`config.mk`:
```
export PLATFORM = ihp-sg13g2
export DESIGN_NAME = flag_register_unit
export DESIGN_NICKNAME = d
export VERILOG_FILES = /design/src/rtl/flag_pkg.sv /design/src/rtl/flag_stack.sv /design/src/rtl/flag_register_unit.sv
export SDC_FILE = /design/constraint.sdc
export NUM_CORES = 1
export LEC_CHECK = 0
export ABC_CLOCK_PERIOD_IN_PS = 800
export BUFFER_PORTS_ARGS = -buffer_cell sg13g2_buf_2
export CORE_AREA = 18 18 81 84
export CTS_CLUSTER_SIZE = 5
export DETAILED_ROUTE_END_ITERATION = 10
export DIE_AREA = 0 0 99 102
export GPL_TIMING_DRIVEN = 0
export PLACE_DENSITY = 0.34
export SLEW_MARGIN = 20
export SYNTH_ARGS = -nofsm -noshare
export SYNTH_HDL_FRONTEND = slang
export SYNTH_SLANG_ARGS = --single-unit
```
`constraint.sdc`:
```
create_clock -name clk -period 0.8 [get_ports clk]
set_clock_uncertainty 0.2 [all_clocks]
set_input_delay 0.08 -clock clk [delete_from_list [all_inputs] [get_ports clk]]
set_output_delay 0.08 -clock clk [all_outputs]
set_load 0.02 [all_outputs]
```
`src/rtl/flag_pkg.sv`:
```
// Shared flag definitions: bit positions, the flag word type and the condition codes
// decoded by the conditional-jump flag tester.
package flag_pkg;

  localparam int unsigned FLG_Z = 0;
  localparam int unsigned FLG_C = 1;
  localparam int unsigned FLG_S = 2;
  localparam int unsigned FLG_O = 3;

  typedef logic [3:0] flags_t;

  localparam logic [3:0] CC_TRUE  = 4'b0000;
  localparam logic [3:0] CC_O     = 4'b0011;
  localparam logic [3:0] CC_S     = 4'b0100;
  localparam logic [3:0] CC_Z     = 4'b0101;
  localparam logic [3:0] CC_C     = 4'b0110;
  localparam logic [3:0] CC_SZ    = 4'b0111;
  localparam logic [3:0] CC_FORCE = 4'b1100;
  localparam logic [3:0] CC_NEVER = 4'b1111;

  // Bitwise select: take nxt where wen is set, keep cur elsewhere.
  function automatic flags_t merge_flags(flags_t cur, flags_t nxt, flags_t wen);
    return (nxt & wen) | (cur & ~wen);
  endfunction

endpackage

```
`src/rtl/flag_stack.sv`:
```
// LIFO of flag words for call/interrupt save/restore. Illegal operations (push when
// full, pop when empty, push and pop together) leave the stack untouched and set a sticky error.
module flag_stack
  import flag_pkg::*;
#(
  parameter int unsigned Depth  = 8,
  parameter int unsigned DepthW = $clog2(Depth + 1)
) (
  input  logic              clk,
  input  logic              rst,
  input  logic              push,
  input  logic              pop,
  input  flags_t            din,
  output flags_t            top,
  output logic              pop_ok,
  output logic              empty,
  output logic              full,
  output logic [DepthW-1:0] depth,
  output logic              err
);

  localparam int unsigned AddrW = (Depth > 1) ? $clog2(Depth) : 1;

  logic [DepthW-1:0] sp_q, sp_d;
  logic              err_q, err_d;
  logic              do_push, do_pop;
  logic [AddrW-1:0]  wr_idx, rd_idx;
  flags_t            mem_q [Depth];

  assign empty  = (sp_q == '0);
  assign full   = (sp_q == DepthW'(Depth));
  assign depth  = sp_q;
  assign err    = err_q;
  assign pop_ok = do_pop;

  assign wr_idx = AddrW'(sp_q);
  assign rd_idx = AddrW'(sp_q - DepthW'(1));
  assign top    = mem_q[rd_idx];

  always_comb begin
    sp_d    = sp_q;
    err_d   = err_q;
    do_push = 1'b0;
    do_pop  = 1'b0;
    if (push && pop) begin
      err_d = 1'b1;
    end else if (push) begin
      if (full) begin
        err_d = 1'b1;
      end else begin
        do_push = 1'b1;
        sp_d    = sp_q + DepthW'(1);
      end
    end else if (pop) begin
      if (empty) begin
        err_d = 1'b1;
      end else begin
        do_pop = 1'b1;
        sp_d   = sp_q - DepthW'(1);
      end
    end
  end

  always_ff @(posedge clk) begin
    if (rst) begin
      sp_q  <= '0;
      err_q <= 1'b0;
    end else begin
      sp_q  <= sp_d;
      err_q <= err_d;
    end
  end

  // Contents are don't-care after reset; only the pointer is cleared.
  always_ff @(posedge clk) begin
    if (do_push) begin
      mem_q[wr_idx] <= din;
    end
  end

endmodule

```
`src/rtl/flag_register_unit.sv`:
```
// Architectural Z/C/S/O flag register with masked ALU update, zero-latency forward and,
// when FLAG_STACK_EN is defined, a save/restore stack.
module flag_register_unit
  import flag_pkg::*;
#(
  parameter int unsigned STK_DEPTH = 8,
  parameter logic [3:0]  RST_FLAGS = 4'b0000
) (
  input  logic                           clk,
  input  logic                           rst,
  input  logic [3:0]                     alu_zcso,
  input  logic                           alu_valid,
  input  logic [3:0]                     flag_wmask,
  input  logic                           flag_clr,
  input  logic                           flag_push,
  input  logic                           flag_pop,
  output logic [3:0]                     rflag_zcso,
  output logic [3:0]                     fwd_zcso,
  output logic                           stk_empty,
  output logic                           stk_full,
  output logic [$clog2(STK_DEPTH+1)-1:0] stk_depth,
  output logic                           stk_err
);

  flags_t flags_q, flags_d;
  flags_t alu_next;
  flags_t pop_data;
  logic   pop_ok;

  assign alu_next = merge_flags(flags_q, alu_zcso, flag_wmask & {4{alu_valid}});

`ifdef FLAG_STACK_EN
  flag_stack #(
    .Depth  (STK_DEPTH),
    .DepthW ($clog2(STK_DEPTH + 1))
  ) u_flag_stack (
    .clk    (clk),
    .rst    (rst),
    .push   (flag_push),
    .pop    (flag_pop),
    .din    (flags_q),
    .top    (pop_data),
    .pop_ok (pop_ok),
    .empty  (stk_empty),
    .full   (stk_full),
    .depth  (stk_depth),
    .err    (stk_err)
  );
`else
  logic unused_stk_ctrl;
  assign unused_stk_ctrl = flag_push ^ flag_pop;
  assign pop_data  = '0;
  assign pop_ok    = 1'b0;
  assign stk_empty = 1'b1;
  assign stk_full  = 1'b0;
  assign stk_depth = '0;
  assign stk_err   = 1'b0;
`endif

  // A legal pop still consumes its entry when flag_clr wins the register.
  always_comb begin
    flags_d = alu_next;
    if (flag_clr) begin
      flags_d = RST_FLAGS;
    end else if (pop_ok) begin
      flags_d = pop_data;
    end
  end

  assign fwd_zcso   = flags_d;
  assign rflag_zcso = flags_q;

  always_ff @(posedge clk) begin
    if (rst) begin
      flags_q <= RST_FLAGS;
    end else begin
      flags_q <= flags_d;
    end
  end

endmodule

```
==> impl_metrics.json, run 1 <==
{
  "synth.area.top_cells": "dfrbpq_1 (43%), mux2_1 (16%), buf_1 (11%)",
  "yosys_register_bits": 4,
  "cp_data_arrival_time_ns": 0.62,
  "diodes": 0,
  "vdd_ir_drop_max_mv": 1.16,
  "r2r-start": "rflag_zcso[0]$_SDFF_PP0_",
  "cp_max_fo": 2,
  "area_growth_pct": 85.7,
  "netlist.area_leader.share_pct": 42.9,
  "holdCritStartpoint": "rst",
  "seq_area_frac_synth_pct": 42.9,
  "routedWlPerCell_um": 20.0,
  "clk_latency_ns": 0.13,
  "path_clk_slew_ns": 0.03,
  "tightestPinTransition_ns": 0.174,
  "grt_pass1_wl_um": 1760,
  "cts.sinks": 4,
  "synth_top_cell_by_area": "dfrbpq_1",
  "hold_viol": 4,
  "clk_path_buf_depth": 2,
  "largest_register_ffs": 4,
  "start_kind": "flip-flop",
  "std_cell_rows": 17,
  "reg2reg_slack_ns": 0.12,
  "crit_required_ns": 0.52,
  "start_util_pct": 11.4,
  "synthCells": 30,
  "rsz0062_at_grt": "true",
  "hold_depth": 3,
  "ant_nets": 0,
  "synth.most_common_cell": "buf_1",
  "final_util_pct": 21.2,
  "syn_avg_cell_area_um2": 15.2,
  "yosysUniqueCellTypes": 9,
  "cts.htree.levels": 1,
  "layout-drive-gt1-share_pct": 48.5,
  "synth_warnings": 1,
  "grt_usage_pct": 1.89,
  "first_pass_iters": 2,
  "max_slew_margin_pct": 93.1,
  "routed_wl_um": 1320,
  "grt_pass1_vias": 283,
  "avgViaCountPerCell": 3.64,
  "cts_buffers": 3,
  "ys.flop_type": "dfrbpq_1",
  "die-area_mm2": 0.0101,
  "vias": 240,
  "fin_nets": 82,
  "leakage_nw": 201,
  "cap_viol_max_count": 0,
  "syn_area_um2": 457,
  "drv_fanout": 0,
  "fmax_mhz": 1110,
  "fin_ws_ns": -0.103,
  "drt-initial-drc-count": 1,
  "end_kind": "primary output",
  "port_buffers": 19,
  "holdWs_ns": -0.0243,
  "hp-class": "input port to flip-flop",
  "violations": "negative hold slack, negative setup slack",
  "setup_violations": 5,
  "powerDensity_mw_per_mm2": 591,
  "nWellTaps": 0,
  "rr_worst_depth": 2,
  "io-pin-count": 29,
  "hold_end": "rflag_zcso[1]$_SDFF_PP0_",
  "fin_crit_sh_pct": 113,
  "gp_congestion": 0.495,
  "antenna_found_initial": 0,
  "root_buffer": "buf_2",
  "overflow": 0,
  "die_w_um": 99,
  "drc_errors": 0,
  "finalCriticalPeriod_ns": 0.903,
  "cts_tree": "done",
  "die_h_um": 102,
  "status": "finished, violations left",
  "final_max_slew_viol_count": 0,
  "core-area_mm2": 0.00401,
  "grt_max_degree": 6,
  "worst_r2r_endpoint": "rflag_zcso[0]$_SDFF_PP0_",
  "critPathKind": "flip-flop to primary output"
}
[critical path, stage by stage, from the launching register on]
cell	delay, ns
dfrbpq_1	0.18
mux2_1	0.10
nor2b_2	0.12
buf_8	0.09
[cell type report]
| cell class | count | area, um2 |
|---|---|---|
| clock buffers | 3 | 27.2 |
| fillers | 304 | 3160 |
| plain buffers | 7 | 50.8 |
| flip-flops and latches | 4 | 198 |
| tie cells | 11 | 79.8 |
| multi-input cells | 17 | 210 |
| repair buffers | 24 | 283 |
[where the power goes]
group | switching [mW] | internal, mW | total, mW
clock | 0.0480 | 0.0730 | 0.121
combinational | 0.0475 | 0.0557 | 0.103
sequential | 0.00108 | 0.277 | 0.278
total | 0.0966 | 0.405 | 0.502
[repair_timing]
| item | in CTS | in global routing |
|---|---|---|
| gates resized for setup | 4 | 3 |
| setup endpoints to repair | 4 | 7 |
| setup buffers | 4 | 2 |
| cloned | 0 | 0 |
| pin swaps | 0 | 0 |
| endpoints found under the hold margin | 4 | 4 |
[cells by family after synthesis]
family	Yosys count	share of synthesized area, %
buffers and inverters	7	11.1
AND/OR/NAND/NOR	13	27.0
flip-flops	4	42.9
other	2	3.17
multiplexers	4	15.9
[worst max-delay path by stage]
stage	from	end	slack (ns)	cells after the start
2_1_floorplan	rflag_zcso[0]$_SDFF_PP0_	fwd_zcso[0]	0.04	2
3_3_place_gp	alu_valid	fwd_zcso[2]	-0.09	5
3_5_place_dp	alu_valid	fwd_zcso[2]	-0.08	5
4_1_cts	rflag_zcso[0]$_SDFF_PP0_	fwd_zcso[0]	-0.12	3
5_1_grt	rflag_zcso[3]$_SDFF_PP0_	fwd_zcso[3]	-0.18	3
6_report	rflag_zcso[1]$_SDFF_PP0_	fwd_zcso[1]	-0.10	3
[through the flow]
stage / cell area, um2 / cells / TNS (ns) / power, mW / setup WS (ns)
final: 849 / 66 / -0.415 / 0.502 / -0.103
after global routing: 849 / 66 / -0.718 / 0.530 / -0.175
after CTS: 824 / 65 / -0.486 / 0.506 / -0.125
after detailed placement: 709 / 58 / -0.354 / 0.368 / -0.0793
after global placement: 709 / 58 / -0.320 / 0.368 / -0.0860
after floorplan: 537 / 39 / 0 / 0.333 / 0.0396
[cell usage in the layout, fill, tap and decap left out, drive strengths merged]
cell type,instances
tielo,6
buf,34
nand2,4
dfrbpq,4
mux2,4
nor2,1
and2,4
tiehi,5
nor2b,4
[per-layer routing]
metal   up-vias  global-route usage [%]  wire (um)
Metal5        -                       0          0
Metal4        0                       0          0
Metal3        0                    4.05        720
Metal2       90                    3.39        598
Metal1      150                       -          -
No activity file was read; power rests on OpenSTA's default activity.
==> inputs of run 2 (changes only) <==
--- a/config.mk
+++ b/config.mk
@@ -17,3 +17,4 @@
 export SYNTH_ARGS = -nofsm -noshare
 export SYNTH_HDL_FRONTEND = slang
 export SYNTH_SLANG_ARGS = --single-unit
+export TNS_END_PERCENT = 5
==> run 2 against run 1 <==
Effect of this change: the run still ends with negative hold slack, negative setup slack unresolved; sequential power barely moved; clock power hardly changed; sequential cell count unchanged; non-clock buffer count grew 3; maximum frequency increased by 0.30%; power shrank 0.83%; critical endpoint unchanged.
==> impl_metrics.json, run 2 (synthesis results as in run 1) <==
{
  "reg2reg_slack_ns": 0,
  "cp_cell_sequence": "mux2_1, nor2b_2, buf_2",
  "grt_pass1_wl_um": 1910,
  "root_buffer": "buf_2",
  "fin_ws_ns": -0.101,
  "status": "finished, violations left",
  "grt_max_degree": 6,
  "hold_end": "rflag_zcso[2]$_SDFF_PP0_",
  "hold_viol": 4,
  "final.fill_count": 312,
  "pwr-share-clk_pct": 24.0,
  "nWellTaps": 0,
  "final_common_cell": "buf_2",
  "rr_worst_depth": 4,
  "hp-class": "input port to flip-flop",
  "area_growth_pct": 80.6,
  "die_h_um": 102,
  "setup_violations": 5,
  "grt_usage_pct": 2.02,
  "largest_register_ffs": 4,
  "seqPwrFrac_pct": 55.8,
  "power_switching_uw": 95.9,
  "drc_errors": 0,
  "ant_nets": 0,
  "intPower_uw": 402,
  "finalCriticalPeriod_ns": 0.901,
  "seq_area_um2": 198,
  "io-pin-count": 29,
  "cts_buffers": 3,
  "rsz0062_at_grt": "true",
  "crit_required_ns": 0.52,
  "antenna_found_initial": 0,
  "drt-initial-drc-count": 0,
  "clk_latency_ns": 0.13,
  "core-area_mm2": 0.00401,
  "holdWs_ns": -0.0222,
  "critPathKind": "flip-flop to primary output",
  "cp_data_arrival_time_ns": 0.62,
  "overflow": 0,
  "multi_input_area_um2": 210,
  "cts.htree.levels": 1,
  "end_kind": "primary output",
  "max_slew_margin_pct": 93.3,
  "routed_wl_um": 1400,
  "r2r-start": "rflag_zcso[1]$_SDFF_PP0_",
  "p_sw_share_pct": 19.3,
  "cts.sinks": 4,
  "drv_fanout": 0,
  "final_cell_mix": "buf_2 (20), buf_1 (15), tielo (6)",
  "violations": "negative hold slack, negative setup slack",
  "cts_tree": "done",
  "cap_viol_max_count": 0,
  "start_util_pct": 11.4,
  "powerDensity_mw_per_mm2": 603,
  "diodes": 0,
  "clk_path_buf_depth": 2,
  "hpwl_um": 1190,
  "cpPeakStageDelay_ns": 0.18,
  "layout-drive-gt1-share_pct": 44.9,
  "avgViaCountPerCell": 3.55,
  "routedWlPerCell_um": 20.3,
  "first_pass_iters": 1,
  "die_w_um": 99,
  "crit_slowest_cell": "dfrbpq_1",
  "dp.cells": 58,
  "grt_pass1_vias": 281,
  "pwr-share-comb_pct": 20.2,
  "holdCritStartpoint": "rst",
  "critPathLaunch": "rflag_zcso[1]$_SDFF_PP0_",
  "fin_cells": 69,
  "leakage_nw": 199,
  "vias": 245,
  "hold_depth": 3,
  "fin_crit_sh_pct": 113,
  "start_kind": "flip-flop",
  "die-area_mm2": 0.0101,
  "fmax_mhz": 1110,
  "vdd_ir_drop_max_mv": 3.21,
  "std_cell_rows": 17,
  "fin_nets": 85,
  "cp_max_fo": 2,
  "finalPower_uw": 498,
  "gp_congestion": 0.487,
  "worst_r2r_endpoint": "rflag_zcso[1]$_SDFF_PP0_",
  "port_buffers": 19,
  "final_max_slew_viol_count": 0,
  "path_clk_slew_ns": 0.03,
  "tightestPinTransition_ns": 0.169
}
[run 2: worst max-delay path: cells and delay by family, from the launching register on]
kind | cells | cell delay (ns)
and+or+nand+nor | 1 | 0.10
buffers and inverters | 1 | 0.10
DFF | 1 | 0.18
muxes | 1 | 0.11
[run 2: worst max-delay path by stage]
stage / endpoint / slack (ns) / cells after the start
final: fwd_zcso[1] / -0.10 / 3
after global routing: fwd_zcso[1] / -0.16 / 3
after CTS: fwd_zcso[1] / -0.12 / 3
after detailed placement: fwd_zcso[2] / -0.09 / 5
after global placement: fwd_zcso[2] / -0.09 / 5
after floorplan: fwd_zcso[1] / -0.005 / 2
[run 2: final cells by class]
cell class | instances | share of cell area (%)
buffer | 7 | 6.15
timing repair buffer | 27 | 31.4
sequential | 4 | 24.0
multi-input combinational | 17 | 25.5
clock buffer | 3 | 3.30
tie | 11 | 9.67
[run 2: per-stage QoR]
stage	area, um2	utilization, %	setup TNS (ns)	setup slack (ns)
finish	826	20.6	-0.396	-0.101
global route	826	20.6	-0.758	-0.162
CTS	777	19.4	-0.487	-0.124
detailed placement	699	17.4	-0.335	-0.0933
global placement	699	17.4	-0.317	-0.0871
floorplan	526	-	-0.0163	-0.00545
[run 2: timing repair]
item | CTS | global route
setup endpoints to repair | 4 | 6
hold endpoints to repair | 4 | 4
setup buffers | 5 | 3
gates resized for setup | 1 | 5
[run 2: power by group through the flow]
stage               clock [mW]  combinational (mW)  sequential, mW
finish                   0.119               0.101           0.278
global placement             0              0.0851           0.280
global route             0.139               0.111           0.278
floorplan                    0              0.0479           0.282
CTS                      0.126              0.0925           0.277
detailed placement           0              0.0856           0.280
[run 2: routing by layer]
layer / global-route usage [%] / vias to the layer above / wire length [um]
Metal5: 0 / - / 0
Metal4: 0 / 0 / 0
Metal3: 3.79 / 0 / 612
Metal2: 4.33 / 89 / 791
Metal1: - / 156 / -
